File: config.mk
export PLATFORM = ihp-sg13g2
export DESIGN_NAME = scan_mux
export DESIGN_NICKNAME = d
export VERILOG_FILES = /design/src/rtl/scan_mux.sv
export SDC_FILE = /design/constraint.sdc
export NUM_CORES = 1
export LEC_CHECK = 0
export ABC_AREA = 1
export BUFFER_PORTS_ARGS = -buffer_cell sg13g2_buf_2
export CAP_MARGIN = 20
export CELL_PAD_IN_SITES_DETAIL_PLACEMENT = 2
export CELL_PAD_IN_SITES_GLOBAL_PLACEMENT = 2
export CORE_MARGIN = 20
export CORE_UTILIZATION = 30
export DETAILED_ROUTE_END_ITERATION = 10
export PLACE_DENSITY = 0.89
export SLEW_MARGIN = 20
export SYNTH_ARGS = -nofsm -noshare
export SYNTH_HDL_FRONTEND = slang
export SYNTH_SLANG_ARGS = --single-unit
export TNS_END_PERCENT = 30
File: constraint.sdc
create_clock -name clk -period 1.7 [get_ports clk]
set_clock_uncertainty 0.2 [all_clocks]
set_input_delay 0.17 -clock clk [delete_from_list [all_inputs] [get_ports clk]]
set_output_delay 0.17 -clock clk [all_outputs]
set_load 0.005 [all_outputs]
File: src/rtl/scan_mux.sv
// rtl/scan_mux.sv - registered N-channel mux with manual, round-robin scan and hold modes
module scan_mux #(
    parameter  int W     = 1,
    parameter  int N     = 32,
    parameter  int DWELL = 16,
    localparam int SELW  = $clog2(N)
) (
    input  logic              clk,
    input  logic              rst,
    input  logic [N*W-1:0]    c,
    input  logic [SELW-1:0]   sw,
    input  logic [1:0]        mode,
    input  logic              load,
    output logic [W-1:0]      o,
    output logic [SELW-1:0]   cur_sel,
    output logic              wrap
);

    localparam int DCW = $clog2(DWELL) + 1;

    typedef enum logic [1:0] {
        MODE_MANUAL = 2'b00,
        MODE_SCAN   = 2'b01,
        MODE_HOLD   = 2'b10,
        MODE_RSVD   = 2'b11
    } mode_e;

    logic [W-1:0]    ch [N];

    logic [SELW-1:0] cur_sel_q, cur_sel_d;
    logic [DCW-1:0]  dcnt_q, dcnt_d;
    mode_e           mode_q, mode_d;
    logic [W-1:0]    o_q, o_d;
    logic            wrap_q, wrap_d;
    logic            sw_ok;

    // Unpack the flat channel bus so channel i can be indexed directly.
    for (genvar i = 0; i < N; i++) begin : g_unpack
        assign ch[i] = c[i*W +: W];
    end

    // A request for a channel that does not exist (N not a power of two) is ignored.
    assign sw_ok = ({1'b0, sw} < (SELW+1)'(N));

    // Next-state: select, dwell counter, wrap pulse and output mux for each mode.
    always_comb begin
        cur_sel_d = cur_sel_q;
        dcnt_d    = dcnt_q;
        o_d       = o_q;
        wrap_d    = 1'b0;
        mode_d    = mode_e'(mode);

        case (mode_e'(mode))
            MODE_MANUAL: begin
                if (sw_ok) begin
                    cur_sel_d = sw;
                end
                dcnt_d = '0;
                o_d    = ch[cur_sel_q];
            end
            MODE_SCAN: begin
                o_d = ch[cur_sel_q];
                if (load) begin
                    // Load wins over both the entry rule and the dwell advance.
                    if (sw_ok) begin
                        cur_sel_d = sw;
                    end
                    dcnt_d = '0;
                end else if (mode_q != MODE_SCAN) begin
                    // Fresh entry: start a full dwell on the channel we are already on.
                    dcnt_d = '0;
                end else if (dcnt_q == DCW'(DWELL - 1)) begin
                    dcnt_d = '0;
                    if (cur_sel_q == SELW'(N - 1)) begin
                        cur_sel_d = '0;
                        wrap_d    = 1'b1;
                    end else begin
                        cur_sel_d = cur_sel_q + 1'b1;
                    end
                end else begin
                    dcnt_d = dcnt_q + 1'b1;
                end
            end
            default: begin
                // HOLD and the reserved code freeze everything.
            end
        endcase
    end

    // State registers with asynchronous reset.
    always_ff @(posedge clk or posedge rst) begin
        if (rst) begin
            cur_sel_q <= '0;
            dcnt_q    <= '0;
            mode_q    <= MODE_MANUAL;
            o_q       <= '0;
            wrap_q    <= 1'b0;
        end else begin
            cur_sel_q <= cur_sel_d;
            dcnt_q    <= dcnt_d;
            mode_q    <= mode_d;
            o_q       <= o_d;
            wrap_q    <= wrap_d;
        end
    end

    assign o       = o_q;
    assign cur_sel = cur_sel_q;
    assign wrap    = wrap_q;

endmodule

# After elaboration in Yosys (flattened, before gate mapping)
# Index checks and enable logic that the tools add are counted.
[op_classes] reduce_logical=4 bitwise_logic=1 magnitude_cmp=1 muxes=17 addsub=2 n_eq_ne=6
[op_table] op="$mux W5" n=7
[op_table] op="$pmux W5 S2" n=2
[op_table] op="$add A5 B1 Y5 const B" n=2
[op_table] op="$mux W1" n=7
[op_table] op="$ge A6 B6 Y1 const B" n=1
[op_table] op="$ne A3 B3 Y1 const B" n=2
[op_table] op="$not A5 Y6" n=1
[op_table] op="$bmux W1 S5" n=1
[op_table] op="$eq A5 B4 Y1 const B" n=1
[op_table] op="$eq A5 B5 Y1 const B" n=1
[op_table] op="$reduce_and A3 Y1" n=1
[op_table] op="$eq A2 B1 Y1 const B" n=1
[op_table] op="$logic_not A2 Y1" n=1
[op_table] op="$ne A2 B1 Y1 const B" n=1
[op_table] op="$reduce_bool A2 Y1" n=1
[op_table] op="$reduce_or A2 Y1" n=1
[totals] elab_cells=36 input_bits=42 reg_bits=14 output_inout_bits=7

# Logic depth before layout (Yosys ltp)
# Gate-level depths: netlist (run 1).
[logic_depth] ltp_word=6 depth_mapped=11

# Worst setup path before layout (run 1)
# OpenSTA, ideal clock, no wires.
[synth_timing] path_kind="register to register" startpoint="register cur_sel_q[2], in the netlist cur_sel[2]" endpoint="register cur_sel_q[4], in the netlist cur_sel[4]" slack_ps=559 t_arrival_ps=823 synth_period_minus_slack_ps=1141 t_required_ps=1382 n_path_buf=2 path_stages_with_launch=9 cell_sequence="dfrbpq_1 -> buf_8 -> inv_4 -> buf_4 -> nor3_1 -> nand3_1 -> o21ai_1 -> nand2_1 -> nor2b_1"
[synth_via] elab_chain_len=6 word_cells_on_any_way=7
[synth_rtl] item="from (decl)" line="30" text="logic [SELW-1:0] cur_sel_q, cur_sel_d;"
[synth_rtl] item="from (signal assigned)" line="99" text="cur_sel_q <= cur_sel_d;"
[synth_rtl] item="$add A5 B1 Y5 or $eq A5 B5 Y1 (tied branches)" line="78, 74"
[synth_rtl] item="$mux W5 (*)" line="74" text="if (cur_sel_q == SELW'(N - 1)) begin"
[synth_rtl] item="$mux W5 (*)" line="72" text="end else if (dcnt_q == DCW'(DWELL - 1)) begin"
[synth_rtl] item="$mux W5 (*)" line="69" text="end else if (mode_q != MODE_SCAN) begin"
[synth_rtl] item="$mux W5 (*)" line="63" text="if (load) begin"
[synth_rtl] item="$pmux W5 S2 (*)" line="53" text="case (mode_e'(mode))"
# Mark *: on every way between the ends. The rest lies on a longest branch, timed or not. The select of a mux whose other input is x is not followed.
# A chain may end at the register's enable or synchronous reset.

# Worst setup path in the final report (run 1)
[layout_timing] startpoint="input port mode[1]" endpoint="register cur_sel_q[3], in the netlist cur_sel[3]"
[layout_via] elab_chain_len=3 word_cells_on_any_way=7
[layout_rtl] item="from (decl)" line="12" text="input logic [1:0] mode,"
[layout_rtl] item="$eq A2 B1 Y1 or $logic_not A2 Y1 (tied branches)" line="53"
[layout_rtl] item="$ne A3 B3 Y1 (no line) or $reduce_bool A2 Y1 (tied branches)"
[layout_rtl] item="$reduce_and A3 Y1 (no line)"
# Several ways; a longest one is shown, not always the timed one.

==> flow_summary.json, run 1 <==
{
  "outcome": "completed",
  "pre_cts_slack_ps": 336,
  "post-route-min-period_ps": 1560,
  "cts_setup_buffers": 0,
  "vdd_drop_max_v": 0.00289,
  "drc": 0,
  "cts_tree": "built",
  "viasPerCell": 5.20,
  "synthesis.area_um2": 1940,
  "wl_per_cell_um": 24.0,
  "drive_above_1_share_pct": 26.6,
  "die-area_um2": 14500,
  "ys_ff_latch": 14,
  "post_synth_num_cell_types": 23,
  "start_kind": "input port",
  "grt_pass1_wl_um": 8320,
  "final_cell_mix": "buf_2 (48), nand2_1 (36), nand3_1 (24), inv_1 (21), dfrbpq_1 (14)",
  "cpPeakStageDelay_ps": 360,
  "dp_hpwl_um": 4520,
  "pin_count": 49,
  "total_power_mw": 0.863,
  "slew_headroom_pct": 90.6,
  "clock_sinks": 14,
  "setup_viol": 0,
  "core_um2": 6060,
  "postPlaceCellArea_um2": 2360,
  "n_tap_cell": 0,
  "crit_fanout": 8,
  "grt_usage_pct": 5.12,
  "nets": 262,
  "crit_required_ps": 1550,
  "crit_type": "input port to register",
  "ctsHtreeMaxLevel": 1,
  "stdcell_area_um2": 2430,
  "hold_viol_final": 0,
  "antenna_found_initial": 0,
  "critPathCaptureType": "register",
  "fin_cells": 218,
  "cts_max_path_buffers": 2,
  "yosys_warnings": 1,
  "first_global_vias": 1341,
  "power_leakage_nw": 224,
  "die_y_um": 120,
  "wl_metal2_um": 2970,
  "synth_top_area_share_pct": 35.4,
  "maxCapViolCount": 0,
  "dieWidth_um": 120,
  "metal4RoutedLength_um": 0,
  "globalplace.congestion": 0.515,
  "timing.final.ws_setup_ps": 138,
  "rsz0062_at_grt": "no",
  "final.setup.tns_ps": 0,
  "clk_latency_ps": 170,
  "ctsResizeCount": 0,
  "slew_viol_final": 0,
  "vias": 1134,
  "fp-row-count": 20,
  "synth_nets": 205,
  "syn_to_final_growth_pct": 25.5,
  "holdWs_ps": 13.7,
  "placed_cells": 213,
  "hold_class": "input port to register",
  "min_period_over_period_pct": 91.9,
  "numPortBuffers": 48,
  "highest_layer": "Metal3",
  "clkTransAtPathRegs_ps": 50,
  "worstMarginPinSlew_ps": 236,
  "grt_overflow_total": 0,
  "antenna_cells": 0,
  "drtPass1Iterations": 3,
  "fin_util_pct": 40.2,
  "cts_hold_buf": 2,
  "fanout_violations": 0,
  "antenna_left": 0,
  "p_per_area_nw_per_um2": 354,
  "syn_inst": 163,
  "cts-buffers-inserted": 3,
  "synth_top_cell_by_area": "dfrbpq_1",
  "wl_um": 5230,
  "crit_slowest_cell": "dlygate4sd3_1",
  "grt_max_degree": 9,
  "drtIter0Drc": 43,
  "ys_top_cells_by_area": "dfrbpq_1 (35%), nand2_1 (13%), nand3_1 (11%)",
  "initial_core_util_pct": 32.0,
  "worstPathCellList": "dlygate4sd3_1, buf_2, inv_2, nand3_1, buf_1, nor3_1, a21oi_1, o21ai_1",
  "ys_seq_area_share_pct": 35.4,
  "clock.fmax_ghz": 0.640,
  "metal3WireLength_um": 2260,
  "cp.arrival_ps": 1410,
  "root_buffer": "buf_4",
  "layout.cells.most_common": "buf_2",
  "syn-mean-instance-area_um2": 11.9
}
-- synth_stat cells --
library cell / instances
nor3_1: 2
a21oi_2: 1
nand2_1: 36
nand2b_1: 13
a21oi_1: 9
nand4_1: 1
nand3b_1: 4
nor2_2: 1
inv_8: 1
inv_4: 2
inv_1: 21
dfrbpq_1: 14
nor2b_1: 2
xnor2_1: 1
nor2_1: 12
nand3_1: 24
inv_2: 1
buf_2: 4
buf_4: 1
a22oi_1: 2
o21ai_1: 9
buf_8: 1
nand2_2: 1
-- per-layer routing --
layer | vias up | global-route usage, %
Metal5 | - | 0
Metal4 | 0 | 0
Metal3 | 0 | 7.94
Metal2 | 493 | 13.2
Metal1 | 641 | -
-- critical path, delay by kind of cell --
family / cells / cell delay [ps]
buf+inv: 4 / 730
simple gates: 2 / 360
compound gates: 2 / 140
-- path summary, 6_finish.rpt --
check	startpoint	to	slack, ps	cells after the start
worst min register to register	dcnt_q[4]$_DFFE_PP0P_	dcnt_q[4]$_DFFE_PP0P_	90	2
worst max register to register	cur_sel[3]$_DFFE_PP0P_	cur_sel[4]$_DFFE_PP0P_	350	6
max in group asynchronous	rst	dcnt_q[4]$_DFFE_PP0P_	850	3
worst min-delay path	sw[3]	cur_sel[3]$_DFFE_PP0P_	10	3
min in group asynchronous	rst	wrap$_DFF_PP0_	140	2
worst max-delay path	mode[1]	cur_sel[3]$_DFFE_PP0P_	140	8
-- flip-flops by register name, summed over array words and instances, names as in the netlist --
name,cells
cur_sel,5
dcnt_q,5
mode_q,2
o,1
wrap,1
-- where the power goes --
| group | total (mW) | switching [mW] | internal [mW] |
|---|---|---|---|
| clock network | 0.128 | 0.0625 | 0.0651 |
| logic | 0.220 | 0.119 | 0.101 |
| registers | 0.515 | 0.0270 | 0.488 |
| total | 0.863 | 0.208 | 0.654 |
-- area by class of cell --
cell class	instances	area [µm²]
fill	479	3630
multi-input combinational	118	1020
clock buffer	3	43.5
timing repair buffer	58	526
sequential	14	686
inverter	25	161
-- kinds of logic (layout without fill, tap and decap cells) --
family	count (synthesis)	count (layout)	share of synthesized area, %
AOI/OAI and AO/OA	21	21	10.3
and+or+nand+nor	96	96	41.4
buffers and inverters	31	86	12.2
DFF	14	14	35.4
xor gates and xnor gates	1	1	0.748
No activity file was read; power rests on OpenSTA's default activity.
==> inputs of run 2 (changes only) <==
Settings changed: REMOVE_ABC_BUFFERS from default to 1.
==> run 2 against run 1 <==
Net effect:
- core utilization grew 0.12 points
- maximum frequency shrank 1.3%
- flip-flop and latch count is the same
- worst setup slack lost 21 ps
- critical endpoint is now cur_sel[2]$_DFFE_PP0P_
==> flow_summary.json, run 2 (synthesis results as in run 1) <==
{
  "highest_layer": "Metal4",
  "min_period_over_period_pct": 93.1,
  "hold_class": "input port to register",
  "maxCapViolCount": 0,
  "final_cell_mix": "buf_2 (48), nand2_1 (36), nand3_1 (24), inv_1 (21), dfrbpq_1 (14)",
  "total_power_mw": 0.869,
  "dp_hpwl_um": 4530,
  "wl_um": 5310,
  "ff2ff_path_depth": 7,
  "drtPass1Iterations": 4,
  "antenna_cells": 0,
  "root_buffer": "buf_4",
  "cts_max_path_buffers": 2,
  "stdcell_area_um2": 2440,
  "cp.arrival_ps": 1430,
  "start_kind": "input port",
  "slew_viol_final": 0,
  "pin_count": 49,
  "fin_util_pct": 40.3,
  "timing.rr.end": "cur_sel[4]$_DFFE_PP0P_",
  "clkTransAtPathRegs_ps": 50,
  "holdWs_ps": 2.39,
  "die-area_um2": 14500,
  "layout.cells.most_common": "buf_2",
  "post-route-min-period_ps": 1580,
  "clock_sinks": 14,
  "postPlaceCellArea_um2": 2370,
  "die_y_um": 120,
  "rsz0062_at_grt": "no",
  "power_leakage_nw": 230,
  "wl_metal2_um": 3140,
  "fp-row-count": 20,
  "p_per_area_nw_per_um2": 356,
  "grt_usage_pct": 5.13,
  "nets": 263,
  "antenna_left": 0,
  "cts-buffers-inserted": 3,
  "worstMarginPinSlew_ps": 286,
  "metal3WireLength_um": 2150,
  "syn_to_final_growth_pct": 25.9,
  "whs_path_depth": 3,
  "viasPerCell": 5.39,
  "antenna_found_initial": 0,
  "hp-start": "sw[0]",
  "critPathCaptureType": "register",
  "timing.rr.start": "cur_sel[0]$_DFFE_PP0P_",
  "rrSetupSlack_ps": 310,
  "fin_cells": 219,
  "crit_required_ps": 1550,
  "hold_viol_final": 0,
  "initial_core_util_pct": 32.0,
  "outcome": "completed",
  "clock.fmax_ghz": 0.632,
  "drive_above_1_share_pct": 26.5,
  "crit_type": "input port to register",
  "vias": 1181,
  "cts_setup_buffers": 0,
  "whs_endpoint": "cur_sel[0]$_DFFE_PP0P_",
  "slew_headroom_pct": 88.6,
  "fanout_violations": 0,
  "metal4RoutedLength_um": 15,
  "drtIter0Drc": 37,
  "cts_tree": "built",
  "vdd_drop_max_v": 0.00189,
  "crit_fanout": 8,
  "ctsHtreeMaxLevel": 1,
  "grt_overflow_total": 0,
  "wl_per_cell_um": 24.2,
  "setup_viol": 0,
  "dieWidth_um": 120,
  "clk_latency_ps": 170,
  "numPortBuffers": 48,
  "timing.final.ws_setup_ps": 117,
  "n_tap_cell": 0,
  "globalplace.congestion": 0.487,
  "grt_pass1_wl_um": 8330,
  "grt_max_degree": 9,
  "first_global_vias": 1278,
  "core_um2": 6060,
  "drc": 0,
  "final.setup.tns_ps": 0,
  "pre_cts_slack_ps": 303,
  "placed_cells": 214
}
[run 2: changes by cell type in the layout (fill, tap and decap cells not counted)]
| cell | delta |
|---|---|
| buf_1 | +1 |
[run 2: critical path: stages]
cell and delay [ps]:
dlygate4sd3_1 360, buf_2 90, inv_2 90, nand3_1 270, buf_1 200, nor2_1 100
a22oi_1 70, o21ai_1 90
[run 2: worst max-delay path by stage]
stage	start	to	slack, ps
2_1_floorplan	cur_sel[2]$_DFFE_PP0P_	cur_sel[4]$_DFFE_PP0P_	420
3_3_place_gp	mode[1]	cur_sel[1]$_DFFE_PP0P_	370
3_5_place_dp	mode[1]	cur_sel[1]$_DFFE_PP0P_	300
4_1_cts	mode[1]	cur_sel[1]$_DFFE_PP0P_	110
5_1_grt	mode[1]	cur_sel[1]$_DFFE_PP0P_	8
6_report	mode[1]	cur_sel[2]$_DFFE_PP0P_	120
[run 2: cell type report]
type                            instances  area, µm²
Clock buffer                            3       43.5
Timing Repair Buffer                   59        533
Fill cell                             451       3620
Multi-Input combinational cell        118       1020
Sequential cell                        14        686
Inverter                               25        161
[run 2: what timing repair did]
item,in CTS,in global routing
hold endpoints to repair,3,0
hold buffers,2,0
gates resized for setup,0,0
setup endpoints to repair,0,0
[run 2: power breakdown]
group / total (mW) / internal [mW] / switching (mW)
registers: 0.514 / 0.487 / 0.0265
clock network: 0.134 / 0.0652 / 0.0681
logic: 0.222 / 0.102 / 0.120
[run 2: per-layer routing]
metal,global-route usage (%),vias to the layer above
Metal1,-,646
Metal4,0,0
Metal3,7.23,8
Metal5,0,-
Metal2,14.2,527
==> inputs of run 3 (changes only) <==
Settings changed: ABC_AREA 1 to 0, CORE_UTILIZATION 30 to 31, PLACE_DENSITY 0.89 to 0.88.
==> run 3 against run 2 <==
Net effect:
- synthesized cell count fell by 25%
- register-to-register slack worse by 100 ps
- largest cell class unchanged
- first-iteration DRC count up 57%
==> flow_summary.json, run 3 <==
{
  "outcome": "completed",
  "syn_to_final_growth_pct": 28.5,
  "drtPass1Iterations": 4,
  "yosys_warnings": 1,
  "post-route-min-period_ps": 1520,
  "metal4RoutedLength_um": 85,
  "fin_util_pct": 42.6,
  "cp-startpoint": "mode[0]",
  "vias": 1047,
  "globalplace.congestion": 0.493,
  "layout.cells.most_common": "buf_2",
  "cts_max_path_buffers": 2,
  "ys_seq_area_share_pct": 37.8,
  "pin_count": 49,
  "clock.fmax_ghz": 0.658,
  "crit_type": "input port to register",
  "drtIter0Drc": 58,
  "fanout_violations": 0,
  "ys_top_cells_by_area": "dfrbpq_1 (38%), mux2_1 (16%), o21ai_1 (8.0%)",
  "total_power_mw": 0.794,
  "vdd_drop_max_v": 0.00238,
  "wl_per_cell_um": 29.4,
  "cts_tree": "built",
  "numPortBuffers": 48,
  "critPathCaptureType": "register",
  "syn-mean-instance-area_um2": 14.9,
  "fin_cells": 178,
  "postPlaceCellArea_um2": 2270,
  "hold_viol_final": 0,
  "grt_max_degree": 9,
  "cp.arrival_ps": 1360,
  "cpPeakStageDelay_ps": 350,
  "grt_usage_pct": 5.25,
  "worstPathCellList": "dlygate4sd3_1, buf_2, nand2b_2, nor3_1, nor2b_1, o21ai_1, o21ai_1",
  "min_period_over_period_pct": 89.4,
  "die_y_um": 117,
  "maxCapViolCount": 0,
  "initial_core_util_pct": 33.1,
  "syn_inst": 122,
  "timing.final.ws_setup_ps": 180,
  "crit_fanout": 8,
  "cp.buffers_inverters": 2,
  "pre_cts_slack_ps": 222,
  "grt_overflow_total": 0,
  "clock_sinks": 14,
  "wl_metal2_um": 3440,
  "first_global_vias": 1114,
  "core_um2": 5480,
  "fp-row-count": 19,
  "grt_pass1_wl_um": 7910,
  "crit_required_ps": 1540,
  "holdWs_ps": 21.2,
  "hp-start": "mode[1]",
  "clkTransAtPathRegs_ps": 50,
  "setup_viol": 0,
  "root_buffer": "buf_4",
  "crit_family": "simple AND/OR/NAND/NOR gates",
  "dieWidth_um": 117,
  "hold_class": "input port to register",
  "final.setup.tns_ps": 0,
  "n_tap_cell": 0,
  "synthesis.area_um2": 1820,
  "nets": 222,
  "power_leakage_nw": 201,
  "antenna_found_initial": 0,
  "stdcell_area_um2": 2330,
  "cts-buffers-inserted": 3,
  "placed_cells": 174,
  "synth_top_cell_by_area": "dfrbpq_1",
  "die-area_um2": 13600,
  "dp_hpwl_um": 4590,
  "synth_ff_type": "dfrbpq_1",
  "crit_top_cell": "o21ai_1",
  "antenna_cells": 0,
  "final_cell_mix": "buf_2 (48), nor2_1 (16), o21ai_1 (16), mux2_1 (16), dfrbpq_1 (14)",
  "slew_headroom_pct": 86.0,
  "drive_above_1_share_pct": 29.8,
  "ys_ff_latch": 14,
  "antenna_left": 0,
  "viasPerCell": 5.88,
  "cts_setup_buffers": 0,
  "clk_latency_ps": 170,
  "timing.rr.start": "cur_sel[2]$_DFFE_PP0P_",
  "drc": 0,
  "post_synth_num_cell_types": 23,
  "p_per_area_nw_per_um2": 340,
  "synth_common_cells": "mux2_1 (16), nor2_1 (16), o21ai_1 (16), dfrbpq_1 (14), a22oi_1 (7)",
  "worstMarginPinSlew_ps": 350,
  "rsz0062_at_grt": "no",
  "crit_slowest_cell": "dlygate4sd3_1",
  "ctsHtreeMaxLevel": 1,
  "start_kind": "input port",
  "metal3WireLength_um": 1710,
  "slew_viol_final": 0,
  "synth_top_area_share_pct": 37.8,
  "wl_um": 5230
}
run 3: changes by cell type in the layout (fill, tap and decap cells not counted), sizes merged, moves of 3 or more:
cell    delta
nand2     -33
nand3     -23
inv       -20
mux2      +16
nand2b     -9
o21ai      +7
a21oi      -6
nor4       +6
a22oi      +5
nor3       +5
nand3b     -4
and2       +3
nor2       +3
run 3: area by class of cell:
| cell class | instances | area, µm² |
|---|---|---|
| Sequential cell | 14 | 686 |
| Clock buffer | 3 | 43.5 |
| Multi-Input combinational cell | 96 | 1050 |
| Timing Repair Buffer | 60 | 532 |
| Fill cell | 396 | 3150 |
| Inverter | 5 | 27.2 |
run 3: final timing paths:
check | end | slack (ps) | cells past startpoint
max in group asynchronous | dcnt_q[3]$_DFFE_PP0P_ | 880 | 3
min in group asynchronous | mode_q[0]$_DFF_PP0_ | 130 | 2
worst min-delay path | dcnt_q[0]$_DFFE_PP0P_ | 20 | 2
worst max register to register | o$_DFFE_PP0P_ | 210 | 6
worst max-delay path | dcnt_q[1]$_DFFE_PP0P_ | 180 | 7
worst min register to register | o$_DFFE_PP0P_ | 100 | 2
run 3: routing by layer:
metal	share of wire, %	track usage (%)
Metal2	66	16.2
Metal4	1.6	0
Metal5	0	0
Metal3	33	6.16
run 3: cell families (layout without fill, tap and decap cells):
| logic type | Yosys count | count (layout) | synth area share (%) |
|---|---|---|---|
| multiplexers | 16 | 16 | 16.0 |
| AND/OR/NAND/NOR | 50 | 50 | 25.2 |
| XOR/XNOR | 1 | 1 | 0.799 |
| flip-flops | 14 | 14 | 37.8 |
| buffers and inverters | 12 | 68 | 4.70 |
| AO/OA/AOI/OAI | 29 | 29 | 15.6 |
run 3: report_power, final:
group | internal (mW) | total (mW) | switching, mW
logic | 0.0974 | 0.183 | 0.0856
clock network | 0.0650 | 0.126 | 0.0605
registers | 0.468 | 0.486 | 0.0172
total | 0.631 | 0.794 | 0.163
run 3: what timing repair did:
| item | 4_1_cts | 5_1_grt |
|---|---|---|
| endpoints found under the hold margin | 1 | 0 |
| resized for setup | 0 | 0 |
| hold buffers | 1 | 0 |
| endpoints found under the setup margin | 0 | 0 |
run 3: worst register-to-register path, delay by kind of cell (launching register included):
family | cells | stage delay, ps
multiplexers | 1 | 220
buffers and inverters | 1 | 250
AND/OR/NAND/NOR | 3 | 360
flip-flops | 1 | 260
AO/OA/AOI/OAI | 1 | 80
